### config.mk
export PLATFORM = ihp-sg13g2
export DESIGN_NAME = seq_gen
export DESIGN_NICKNAME = d
export VERILOG_FILES = /design/src/rtl/seq_gen.sv
export SDC_FILE = /design/constraint.sdc
export NUM_CORES = 1
export LEC_CHECK = 0
export ABC_AREA = 1
export BUFFER_PORTS_ARGS = -buffer_cell sg13g2_buf_2
export CAP_MARGIN = 10
export CORE_ASPECT_RATIO = 1.5
export CORE_MARGIN = 25
export CORE_UTILIZATION = 45
export DETAILED_ROUTE_END_ITERATION = 8
export GPL_TIMING_DRIVEN = 0
export HOLD_SLACK_MARGIN = 0.15
export SYNTH_ARGS = -nofsm -noshare
export SYNTH_HDL_FRONTEND = slang
export SYNTH_SLANG_ARGS = --single-unit
### constraint.sdc
create_clock -name clk_i -period 4.2 [get_ports clk_i]
set_clock_uncertainty 0.05 [all_clocks]
set_input_delay 0.42 -clock clk_i [delete_from_list [all_inputs] [get_ports clk_i]]
set_output_delay 0.42 -clock clk_i [all_outputs]
set_load 0.01 [all_outputs]
### src/rtl/seq_gen.sv
// Serial pattern transmitter: shifts a latched word out MSB-first, one bit per
// 2^DIV_W clk cycles, with optional seamless repeat of the same pattern.
module seq_gen #(
  parameter int DIV_W  = 28,
  parameter int DATA_W = 8,
  parameter int LEN_W  = 4
) (
  input  logic              clk_i,
  input  logic              rst_ni,
  input  logic              load_i,
  input  logic [DATA_W-1:0] data_i,
  input  logic [LEN_W-1:0]  len_i,
  input  logic              rep_i,
  output logic              dout_o,
  output logic              busy_o,
  output logic              ready_o,
  output logic              done_o,
  output logic              bit_tick_o
);

  // state | meaning
  // IDLE  | waiting for load, dout low, divider held at 0
  // SEND  | shifting the pattern out, one bit per divider wrap
  typedef enum logic {IDLE, SEND} state_t;

  localparam logic [LEN_W-1:0] LEN_MAX = LEN_W'(DATA_W);

  state_t            state_q, state_d;
  logic [DIV_W-1:0]  div_q, div_d;
  logic [LEN_W-1:0]  cnt_q, cnt_d;
  logic [LEN_W-1:0]  len_q, len_d;
  logic [DATA_W-1:0] shift_q, shift_d;
  logic [DATA_W-1:0] word_q, word_d;
  logic              dout_q, dout_d;
  logic              done_q, done_d;
  logic [LEN_W-1:0]  len_clamp;
  logic              tick;

  assign len_clamp = (len_i == '0 || len_i > LEN_MAX) ? LEN_MAX : len_i;
  assign tick      = (state_q == SEND) && (div_q == '1);

  always_comb begin
    state_d = state_q;
    div_d   = '0;
    cnt_d   = cnt_q;
    len_d   = len_q;
    shift_d = shift_q;
    word_d  = word_q;
    done_d  = 1'b0;
    unique case (state_q)
      IDLE: begin
        if (load_i) begin
          len_d   = len_clamp;
          word_d  = data_i;
          // left-justify so data[L-1] is the first bit out
          shift_d = data_i << (LEN_MAX - len_clamp);
          cnt_d   = len_clamp - LEN_W'(1);
          state_d = SEND;
        end
      end
      SEND: begin
        div_d = div_q + DIV_W'(1);
        if (tick) begin
          if (cnt_q != '0) begin
            shift_d = shift_q << 1;
            cnt_d   = cnt_q - LEN_W'(1);
          end else if (rep_i) begin
            shift_d = word_q << (LEN_MAX - len_q);
            cnt_d   = len_q - LEN_W'(1);
          end else begin
            state_d = IDLE;
            done_d  = 1'b1;
          end
        end
      end
      default: state_d = IDLE;
    endcase
    dout_d = (state_d == SEND) ? shift_d[DATA_W-1] : 1'b0;
  end

  always_ff @(posedge clk_i or negedge rst_ni) begin
    if (!rst_ni) begin
      state_q <= IDLE;
      div_q   <= '0;
      cnt_q   <= '0;
      len_q   <= '0;
      shift_q <= '0;
      word_q  <= '0;
      dout_q  <= 1'b0;
      done_q  <= 1'b0;
    end else begin
      state_q <= state_d;
      div_q   <= div_d;
      cnt_q   <= cnt_d;
      len_q   <= len_d;
      shift_q <= shift_d;
      word_q  <= word_d;
      dout_q  <= dout_d;
      done_q  <= done_d;
    end
  end

  assign dout_o     = dout_q;
  assign busy_o     = (state_q == SEND);
  assign ready_o    = (state_q != SEND);
  assign done_o     = done_q;
  assign bit_tick_o = tick;

endmodule

# After elaboration in Yosys (flattened, before gate mapping)

Cells that the tools add are included.

Memory bits (read-only): 0
Bits in registers: 55
Input bits: 16
Bits in latches: 0
Logic and storage cells: 51
Memories: 0
RAM bits: 0

Equal/unequal tests: 4
Multiplexer cells: 22
Bitwise logic cells: 1
Div/mod/pow operators: 0
Reduce and logical (&&, ||, !) cells: 6
Shift operators: 2
Add/sub/neg operators: 6
Multipliers: 0
Magnitude comparators: 1

Operators with widths:

| cell                                                  | count |
|---|---|
| 2-to-1 mux 8 bit                                      | 4 |
| adder 28 x 1 -> 28 bit, second input constant         | 1 |
| == test 28 bit, second input constant                 | 1 |
| 2-to-1 mux 28 bit                                     | 1 |
| 2-to-1 mux 4 bit                                      | 5 |
| case mux 8 bit (2 select lines)                       | 1 |
| << shifter 8 x 4 -> 8 bit                             | 2 |
| subtractor 4 x 1 -> 4 bit, second input constant      | 3 |
| 2-to-1 mux 1 bit                                      | 9 |
| case mux 4 bit (2 select lines)                       | 1 |
| subtractor 4 bit, first input constant                | 2 |
| > comparator 4 bit, second input constant             | 1 |
| logical NOT 4 bit                                     | 1 |
| inequality test 2 bit, second input constant          | 2 |
| nonzero test 4 bit                                    | 1 |
| inequality test 3 x 2 -> 1 bit, second input constant | 1 |
| AND reduction 3 bit                                   | 1 |
| case mux 1 bit (2 select lines)                       | 1 |
| AND reduction 2 bit                                   | 1 |
| logical AND 1 bit                                     | 1 |
| logical OR 1 bit                                      | 1 |
| NOT 1 bit                                             | 1 |

# Depth between registers and ports, before layout

Gate-level depths: netlist of the first run.

Depth after elaboration: 8
Depth in mapped cells: 14
Depth with buffers taken out: 14

# Least setup slack after synthesis of the first run

No wires, ideal clock.

Path type: register -> output
Start: register div_q[0]
End: output bit_tick_o
Cell stages (with the launch flop): 11
Path buffers: 0
Path slack: 2149 ps
Data arrival time: 1581 ps
Cells stage by stage: dfrbpq_1 nand2_2 nor3_2 nand4_1 nor3_2 nand4_1 nor3_2 nand3_1 nor3_2 nand3_1 nor2_2

Cells in the longest elaborated chain, start to end: 2

Ends and longest elaborated chain:

| item                   | line | RTL |
|---|---|---|
| from (decl)            | 29   | `logic [DIV_W-1:0] div_q, div_d;` |
| from (signal assigned) | 93   | `div_q <= div_d;` |
| == test 28 bit         | 40   | `assign tick = (state_q == SEND) && (div_q == '1);` |
| logical AND 1 bit      | 40   |  |
| to (decl)              | 18   | `output logic bit_tick_o` |

Every way passes these cells.

# Worst setup path in the final report of the first run

Ends and elaborated chain as after synthesis.

==> results.md, run 1 <==
* Status: finished clean
* Post-synth top cells: nor2_1 (62), inv_1 (56), dfrbpq_1 (55)
* Core box area at 11700 sq um
* Design area at 5890 sq um
* Synth area leaders: dfrbpq_1 (50%), nor2_1 (8.3%), nand2_1 (6.8%)
* Vias in the first global route at 2664
* Distinct cell type count after synthesis at 26
* CP most frequent cell: nor3_2
* Gpl congestion at 0.480
* Crit path time final at 2.94 ns
* Yosys reg bits at 55
* Initial antenna violation count at 0
* Hold Path Class: reg2reg
* Slew Viols, Final at 0
* Sw Ratio at 0.216
* Peak supply drop at 0.00114 V
* Detailed-router iteration count before antenna repair at 5
* Ys Warns at 1
* Final Core Density at 0.501
* CP Launch Type: register
* # resized after CTS at 0
* Syn Std Cell Area at 5430 sq um
* Tightest Pin Transition at 0.366 ns
* RSZ-0062 raised after global routing: no
* Total global-route track usage at 0.0570
* CP required at 3.73 ns
* I/O pin total at 21
* Top FF cell, synth: dfrbpq_1
* Post-synth top area share at 0.496
* H-tree levels at 3
* Vias at 2663
* Die X-Extent at 140 um
* Tap cells at 0
* Layout Nets at 449
* PwrDens at 210 nW/um^2
* HPWL Detailed at 8050 um
* Setup TNS at 0 ns
* Slew headroom at 0.854
* First-pass GRT wire length at 16500 um
* Clock Pin Slew Worst Setup and Hold Paths at 0.05 ns
* Endpoints failing hold at 0
* Placed cells at 422
* Clk root buf: buf_4
* Later-pin clock latency in the skew report at 0.24 ns
* DRT antenna net count at 0
* CTS hold repair buffers at 0
* Bufs on Longest Clock Path at 2
* Routed len/inst at 23.3 um
* Synth area leader: dfrbpq_1
* Setup bufs post-CTS at 0
* Tcrit/Tclk final at 0.700
* Cells along the critical path: nand2_2, nor3_2, nand4_1, nor3_2, nand4_1, nor3_2, nand3_1, nor3_2, nand3_1, nor2_2, buf_2
* Clock sink count at 55
* Int Power at 969 uW
* Syn Nets at 399
* Clock power frac at 0.153
* Avg Vias per Cell at 6.16
* Largest net degree at the start of global routing at 9
* Antenna fix cells at 0
* Switch Pwr at 267 uW
* Flop pwr share at 0.675
* Starting Density at 0.462
* CP Class: reg2out
* CP Max Fanout at 7
* Total wire length at 10100 um
* Share of the yosys chip area belonging to registers at 0.496
* Pins over their fanout limit at 0
* Leakage at 384 nW
* Cell count after synthesis at 383
* Iteration-0 DRC Markers at 210
* Hold slack at 0.246 ns
* GRT overflow at 0
* Syn avg cell area at 14.2 sq um
* Setup-failing EPs final at 0
* Dpl cell area at 5750 sq um
* Die height at 185 um
* FP Rows at 35
* Top-count cell post-synth: nor2_1
* Inserted Clock Buffers at 9
* Critical Path Max Stage Delay at 0.28 ns
* Max_cap viols at 0
* Share of layout cells above drive strength 1 at 0.0926
* Crit. End Element: output port
* Slowest CP cell: nand3_1
* Die area at 25800 sq um
* DR DRC count at 0
* Logic gate share of total power at 0.173
* CTS tree: done
* CP arrival at 2.47 ns
* Port Buffer Count at 20
* Max Freq at 340 MHz
* Area delta synth->final at 8.39%
* Non-filler cells, final at 432
[layout by cell type, fill, tap and decap left out, types with 3 or more instances in the layout]
master	Yosys	layout
nor2b_1	7	7
nor2_1	62	62
nor3_1	26	26
a21o_1	3	3
nand2b_1	9	9
buf_4	1	10
a21oi_1	14	14
a22oi_1	15	15
buf_1	8	27
nand2_2	4	4
nand3_1	11	11
buf_2	0	20
nor3_2	4	4
nand2_1	51	51
dfrbpq_1	55	55
a221oi_1	4	4
inv_1	56	57
o21ai_1	33	33
mux2_1	5	5
and2_1	5	5
[metrics by stage]
stage,power [mW],setup slack (ns)
floorplan,0.990,2.15
global placement,1.04,1.61
detailed placement,1.06,1.53
CTS,1.24,1.22
global route,1.30,0.878
finish,1.24,1.26
[logic make-up (layout without fill, tap and decap cells)]
kind of cell              count (synthesis)  in the layout  share of synthesized area
AOI/OAI and AO/OA                        69             69                      0.126
xor gates and xnor gates                  4              4                     0.0107
buffers and inverters                    65            114                     0.0695
DFF                                      55             55                      0.496
muxes                                     5              5                     0.0167
and+or+nand+nor                         185            185                      0.281
[layout make-up]
type                       count  area [sq um]
clock inverter                 1          5.44
clock buffer                   9           131
inverter                      56           305
fill                         723          5860
sequential                    55          2690
multi-input combinational    263          2360
buffer                         9          72.6
timing repair buffer          39           319
[state kept, by name, summed over array words and instances (netlist names)]
signal and flops:
cnt_q 4, dout_o 1, done_o 1, len_q 4
busy_o 1, div_q 28, word_q 8, shift_q 8
[per-layer routing]
layer   up-vias  GRT usage  wire (um)
Metal1     1393          -          -
Metal2     1182      0.159       5640
Metal3       86     0.0761       3750
Metal4        2    0.00339        677
Metal5        -          0          2
[worst paths after layout]
kind	from	endpoint	slack [ns]	depth (start not counted)
max in group asynchronous	rst_ni	cnt_q[2]	2.84	5
min reg2reg	div_q[0]	div_q[0]	0.25	1
min	div_q[0]	div_q[0]	0.25	1
max reg2reg	div_q[0]	cnt_q[0]	1.63	14
min in group asynchronous	rst_ni	shift_q[6]	0.63	3
max	div_q[0]	bit_tick_o	1.26	11
[worst max-delay path, delay by kind of cell, from the launching register on]
family	cells	cell delay [ns]
simple gates	10	1.87
flops	1	0.22
buf+inv	1	0.14
[power by group through the flow]
| stage | combinational, mW | sequential [mW] | clock [mW] |
|---|---|---|---|
| 2_1_floorplan | 0.154 | 0.836 | 0 |
| 3_3_place_gp | 0.201 | 0.843 | 0 |
| 3_5_place_dp | 0.212 | 0.844 | 0 |
| 4_1_cts | 0.213 | 0.834 | 0.195 |
| 5_1_grt | 0.243 | 0.838 | 0.217 |
| 6_report | 0.214 | 0.834 | 0.189 |
(Power assumes the default switching activity.)
==> run 2, diff against run 1 <==
==> constraint.sdc (replaced) <==
create_clock -name clk_i -period 2.8 [get_ports clk_i]
set_clock_uncertainty 0.05 [all_clocks]
set_input_delay 0.28 -clock clk_i [delete_from_list [all_inputs] [get_ports clk_i]]
set_output_delay 0.28 -clock clk_i [all_outputs]
set_load 0.01 [all_outputs]
==> run 2 against run 1 <==
Register-to-register slack worse by 1.3 ns. Worst setup slack worse by 0.95 ns. Sequential share of layout area fell by 0.80 points. Critical path depth grew 5. Critical endpoint is now cnt_q[0].
==> results.md, run 2 (synthesis gave the netlist of run 1 again) <==
* Status: finished clean
* Avg Vias per Cell at 6.15
* Inserted Clock Buffers at 9
* GRT overflow at 0
* Largest net degree at the start of global routing at 9
* Hold Path Class: in2reg
* Buf+Inv Stages, Crit Path at 4
* CP most frequent cell: nor3_2
* Setup TNS at 0 ns
* Critical Path Max Stage Delay at 0.21 ns
* Slew headroom at 0.856
* Detailed-router iteration count before antenna repair at 4
* Regs by FF count: div_q: 28 flops, shift_q: 8 flops, word_q: 8 flops
* HPWL Detailed at 8050 um
* Tightest Pin Transition at 0.360 ns
* Clk root buf: buf_4
* Slowest CP cell: dfrbpq_1
* Antenna fix cells at 0
* DRT antenna net count at 0
* CP Launch Type: register
* Flop pwr share at 0.674
* Cells along the critical path: nand2_2, nor3_2, nand4_1, buf_4, nor3_2, nand4_1, nor3_2, nand3_1, nor3_2, nand3_1, buf_1, nand2_2, nand2_2, buf_4, buf_1, o21ai_1
* Sw Ratio at 0.216
* Gpl congestion at 0.480
* Hold slack at 0.177 ns
* CP arrival at 2.55 ns
* Most frequent cells in the layout: nor2_1 (62), inv_1 (57), dfrbpq_1 (55)
* Place WS at 0.245 ns
* Starting Density at 0.462
* Slew Viols, Final at 0
* CTS tree: done
* Tap cells at 0
* Placed cells at 422
* Logic gate share of total power at 0.174
* Max Freq at 401 MHz
* Clock Pin Slew Worst Setup and Hold Paths at 0.05 ns
* Leakage at 378 nW
* H-tree levels at 3
* Most common cell after layout, fill and taps aside: nor2_1
* CP Class: reg2reg
* Crit-path leading delay family: simple AND/OR/NAND/NOR gates
* Crit. End Element: register
* Switch Pwr at 400 uW
* Area delta synth->final at 10.3%
* Largest register FFs at 28
* Share of layout cells above drive strength 1 at 0.0926
* Final Core Density at 0.510
* Metal2 wire length at 5810 um
* Pins over their fanout limit at 0
* Layout Nets at 460
* Later-pin clock latency in the skew report at 0.24 ns
* CP Max Fanout at 8
* Total wire length at 10200 um
* Bufs on Longest Clock Path at 2
* Setup-failing EPs final at 0
* Worst Slack Setup Final at 0.308 ns
* I/O pin total at 21
* Total global-route track usage at 0.0570
* Int Power at 1.46 mW
* Metal4 Wirelength at 540 um
* Metal3 wire len at 3810 um
* Clock sink count at 55
* Core box area at 11700 sq um
* Vias at 2723
* Port Buffer Count at 20
* Endpoints failing hold at 0
* Iteration-0 DRC Markers at 198
* Largest Register: div_q
* Non-filler cells, final at 443
* Peak supply drop at 0.00151 V
* DR DRC count at 0
* Crit path time final at 2.49 ns
* Routed len/inst at 22.9 um
* First-pass GRT wire length at 16500 um
* CP required at 2.86 ns
* Initial antenna violation count at 0
* Max_cap viols at 0
* Die height at 185 um
* Vias in the first global route at 2687
* Die X-Extent at 140 um
* Die area at 25800 sq um
* PwrDens at 310 nW/um^2
* Tcrit/Tclk final at 0.890
* Clock power frac at 0.152
* FP Rows at 35
==> run 2: cell count changes in the layout (fill, tap and decap cells not counted), sizes merged <==
| cell | delta |
|---|---|
| buf | +9 |
| dlygate4sd3 | +2 |
==> run 2: cell type report <==
| class | count | area [sq um] |
|---|---|---|
| multi-input cells | 263 | 2360 |
| fillers | 723 | 5760 |
| flip-flops and latches | 55 | 2690 |
| clock buffers | 9 | 131 |
| repair buffers | 50 | 425 |
| clock inverters | 1 | 5.44 |
| plain buffers | 9 | 72.6 |
| inverters | 56 | 305 |
==> run 2: stage by stage <==
stage / instance area, sq um / power [mW]
2_1_floorplan: 5430 / 1.49
3_3_place_gp: 5610 / 1.57
3_5_place_dp: 5750 / 1.58
4_1_cts: 5930 / 1.86
5_1_grt: 5990 / 1.95
6_report: 5990 / 1.86
==> run 2: worst paths after layout <==
check                           from         end  slack (ns)  cells after the start
min in group asynchronous     rst_ni  shift_q[6]        0.49                      3
setup reg to reg            div_q[0]    cnt_q[0]        0.31                     16
setup / recovery            div_q[0]    cnt_q[0]        0.31                     16
hold / removal             data_i[2]   word_q[2]        0.18                      3
max in group asynchronous     rst_ni    cnt_q[2]        1.60                      5
hold reg to reg             div_q[0]    div_q[0]        0.25                      1
==> run 2: layer usage <==
layer	GRT usage	vias up	part of all wire
Metal5	0	-	0
Metal3	0.0765	78	0.38
Metal1	-	1419	-
Metal4	0.00339	0	0.053
Metal2	0.159	1226	0.57
==> run 2: power groups by stage <==
stage / Clock (mW) / Combinational [mW] / Sequential, mW
3_5_place_dp: 0 / 0.318 / 1.27
3_3_place_gp: 0 / 0.302 / 1.26
2_1_floorplan: 0 / 0.231 / 1.25
4_1_cts: 0.292 / 0.321 / 1.25
6_report: 0.282 / 0.323 / 1.25
5_1_grt: 0.325 / 0.367 / 1.26
==> run 2: repair_timing <==
| item | in CTS | in global routing |
|---|---|---|
| pin swaps | 1 | 5 |
| hold endpoints to repair | 2 | 0 |
| gates resized for setup | 0 | 0 |
| endpoints found under the setup margin | 1 | 5 |
| setup buffers | 1 | 8 |
| hold buffers | 2 | 0 |
==> run 2: worst register-to-register path: stages (launching register included) <==
cell	delay, ns
dfrbpq_1	0.21
nand2_2	0.07
nor3_2	0.14
nand4_1	0.16
buf_4	0.12
nor3_2	0.13
nand4_1	0.20
nor3_2	0.16
nand3_1	0.14
nor3_2	0.15
nand3_1	0.17
buf_1	0.15
nand2_2	0.05
nand2_2	0.10
buf_4	0.11
buf_1	0.14
o21ai_1	0.11
==> run 3, diff against run 2 <==
--- a/config.mk
+++ b/config.mk
@@ -6,12 +6,12 @@
 export NUM_CORES = 1
 export LEC_CHECK = 0
 export ABC_AREA = 1
-export BUFFER_PORTS_ARGS = -buffer_cell sg13g2_buf_2
 export CAP_MARGIN = 10
 export CORE_ASPECT_RATIO = 1.5
 export CORE_MARGIN = 25
 export CORE_UTILIZATION = 45
 export DETAILED_ROUTE_END_ITERATION = 8
+export DONT_BUFFER_PORTS = 1
 export GPL_TIMING_DRIVEN = 0
 export HOLD_SLACK_MARGIN = 0.15
 export SYNTH_ARGS = -nofsm -noshare
==> run 3 against run 2 <==
Highest routed layer unchanged. Clock power about the same. Die area unchanged. Worst setup slack better by 0.018 ns. Wire length up 0.91%.
==> results.md, run 3 (synthesis gave the netlist of run 1 again) <==
* GRT overflow at 0
* Total global-route track usage at 0.0565
* CP arrival at 2.53 ns
* Metal3 usage at 0.0721
* Initial antenna violation count at 0
* CP required at 2.85 ns
* CP Class: reg2reg
* Port Buffer Count at 0
* Max_cap viols at 0
* Most common cell after layout, fill and taps aside: nor2_1
* CP startpoint: div_q[0]
* Core box area at 11700 sq um
* Tap cells at 0
* Endpoints failing hold at 0
* Die area at 25800 sq um
* Worst r2r src: div_q[0]
* Cells along the critical path: nand2_2, nor3_2, nand4_1, nor3_2, nand4_1, nor3_2, nand3_1, nor3_2, nand3_1, buf_2, nand2_2, nand2_2, buf_4, buf_1, o21ai_1
* DR DRC count at 0
* Slew headroom at 0.865
* Starting Density at 0.462
* Status: finished clean
* Vias at 2620
* Total wire length at 10200 um
* # resized after CTS at 0
* CTS tree: done
* Die X-Extent at 140 um
* Tcrit/Tclk final at 0.884
* RSZ-0062 raised after global routing: no
* CP Max Fanout at 8
* Max Freq at 404 MHz
* Clock Pin Slew Worst Setup and Hold Paths at 0.05 ns
* Layout Nets at 443
* Hold Path Class: in2reg
* Tightest Pin Transition at 0.339 ns
* Pins over their fanout limit at 0
* Inserted Clock Buffers at 9
* Die height at 185 um
* Metal4 usage at 0
* Area delta synth->final at 8.95%
* CP Launch Type: register
* Design area at 5920 sq um
* Bufs on Longest Clock Path at 2
* Clock sink count at 55
* Leakage at 385 nW
* Later-pin clock latency in the skew report at 0.23 ns
* First-pass GRT wire length at 16600 um
* Crit. End Element: register
* Detailed-router iteration count before antenna repair at 4
* Setup-failing EPs final at 0
* Worst hold path startpoint: len_i[3]
* FP Rows at 35
* Largest register FFs at 28
* Regs by FF count: div_q: 28 flops, shift_q: 8 flops, word_q: 8 flops
* Iteration-0 DRC Markers at 173
* Antenna fix cells at 0
* Share of layout cells above drive strength 1 at 0.0493
* Most frequent cells in the layout: nor2_1 (62), inv_1 (57), dfrbpq_1 (55)
* Critical Path Max Stage Delay at 0.22 ns
* Slew Viols, Final at 0
* H-tree levels at 3
* GRT busiest layer: Metal2
* Gpl congestion at 0.495
* HPWL Detailed at 7490 um
* Metal2 usage at 0.165
* Largest Register: div_q
* I/O pin total at 21
* Setup TNS at 0 ns
* Slowest CP cell: dfrbpq_1
* Largest net degree at the start of global routing at 43
* Crit path time final at 2.47 ns
* Vias in the first global route at 2638
* Clk root buf: buf_4
* Peak supply drop at 0.00222 V
* PwrDens at 312 nW/um^2
* Avg Vias per Cell at 6.15
* CP most frequent cell: nor3_2
* Dpl cell area at 5500 sq um
* Routed len/inst at 24.0 um
* DRT antenna net count at 0
run 3: cell count changes in the layout (fill, tap and decap cells not counted), sizes merged:
cell         before  now
dlygate4sd3       2   12
buf              66   39
run 3: path summary, 6_finish.rpt:
check | to | slack [ns] | depth (start not counted)
setup / recovery | cnt_q[1] | 0.33 | 15
hold / removal | len_q[2] | 0.17 | 3
setup reg to reg | cnt_q[1] | 0.33 | 15
hold reg to reg | div_q[0] | 0.24 | 1
max in group asynchronous | div_q[1] | 1.65 | 3
min in group asynchronous | div_q[27] | 0.70 | 2
run 3: timing repair:
item                                    in CTS  in global routing
endpoints found under the setup margin       0                  1
hold buffers                                12                  0
setup buffers                                0                  2
endpoints found under the hold margin       52                  0
run 3: metal layers:
layer / part of all wire / routed length, um
Metal2: 0.58 / 5910
Metal3: 0.37 / 3830
Metal4: 0.049 / 504
Metal5: 0 / 0
run 3: through the flow:
| step | power (mW) | hold WS (ns) | worst slack [ns] | utilization | std cells |
|---|---|---|---|---|---|
| global route | 1.94 | 0.173 | 0.0233 | 0.504 | 426 |
| floorplan | 1.49 | 0.209 | 0.861 | - | 383 |
| global placement | 1.54 | 0.222 | 0.386 | 0.462 | 383 |
| finish | 1.85 | 0.174 | 0.326 | 0.504 | 426 |
| detailed placement | 1.56 | 0.226 | 0.342 | 0.468 | 393 |
| CTS | 1.86 | 0.164 | 0.208 | 0.497 | 415 |
run 3: critical path: cells and delay by family (launching register included):
kind	cells	cell delay [ns]
and+or+nand+nor	11	1.59
DFF	1	0.22
AOI/OAI and AO/OA	1	0.11
buffers and inverters	3	0.38
run 3: cell type report:
type                            instances  area (sq um)
Fill cell                             701          5830
Sequential cell                        55          2690
Multi-Input combinational cell        263          2360
Timing Repair Buffer                   33           350
Inverter                               56           305
Clock buffer                            9           131
Buffer                                  9          72.6
Clock inverter                          1          5.44
run 3: where the power goes:
| group | switching, mW | internal [mW] |
|---|---|---|
| Combinational | 0.185 | 0.131 |
| Sequential | 0.0465 | 1.21 |
| Clock | 0.160 | 0.120 |
| Total | 0.392 | 1.46 |
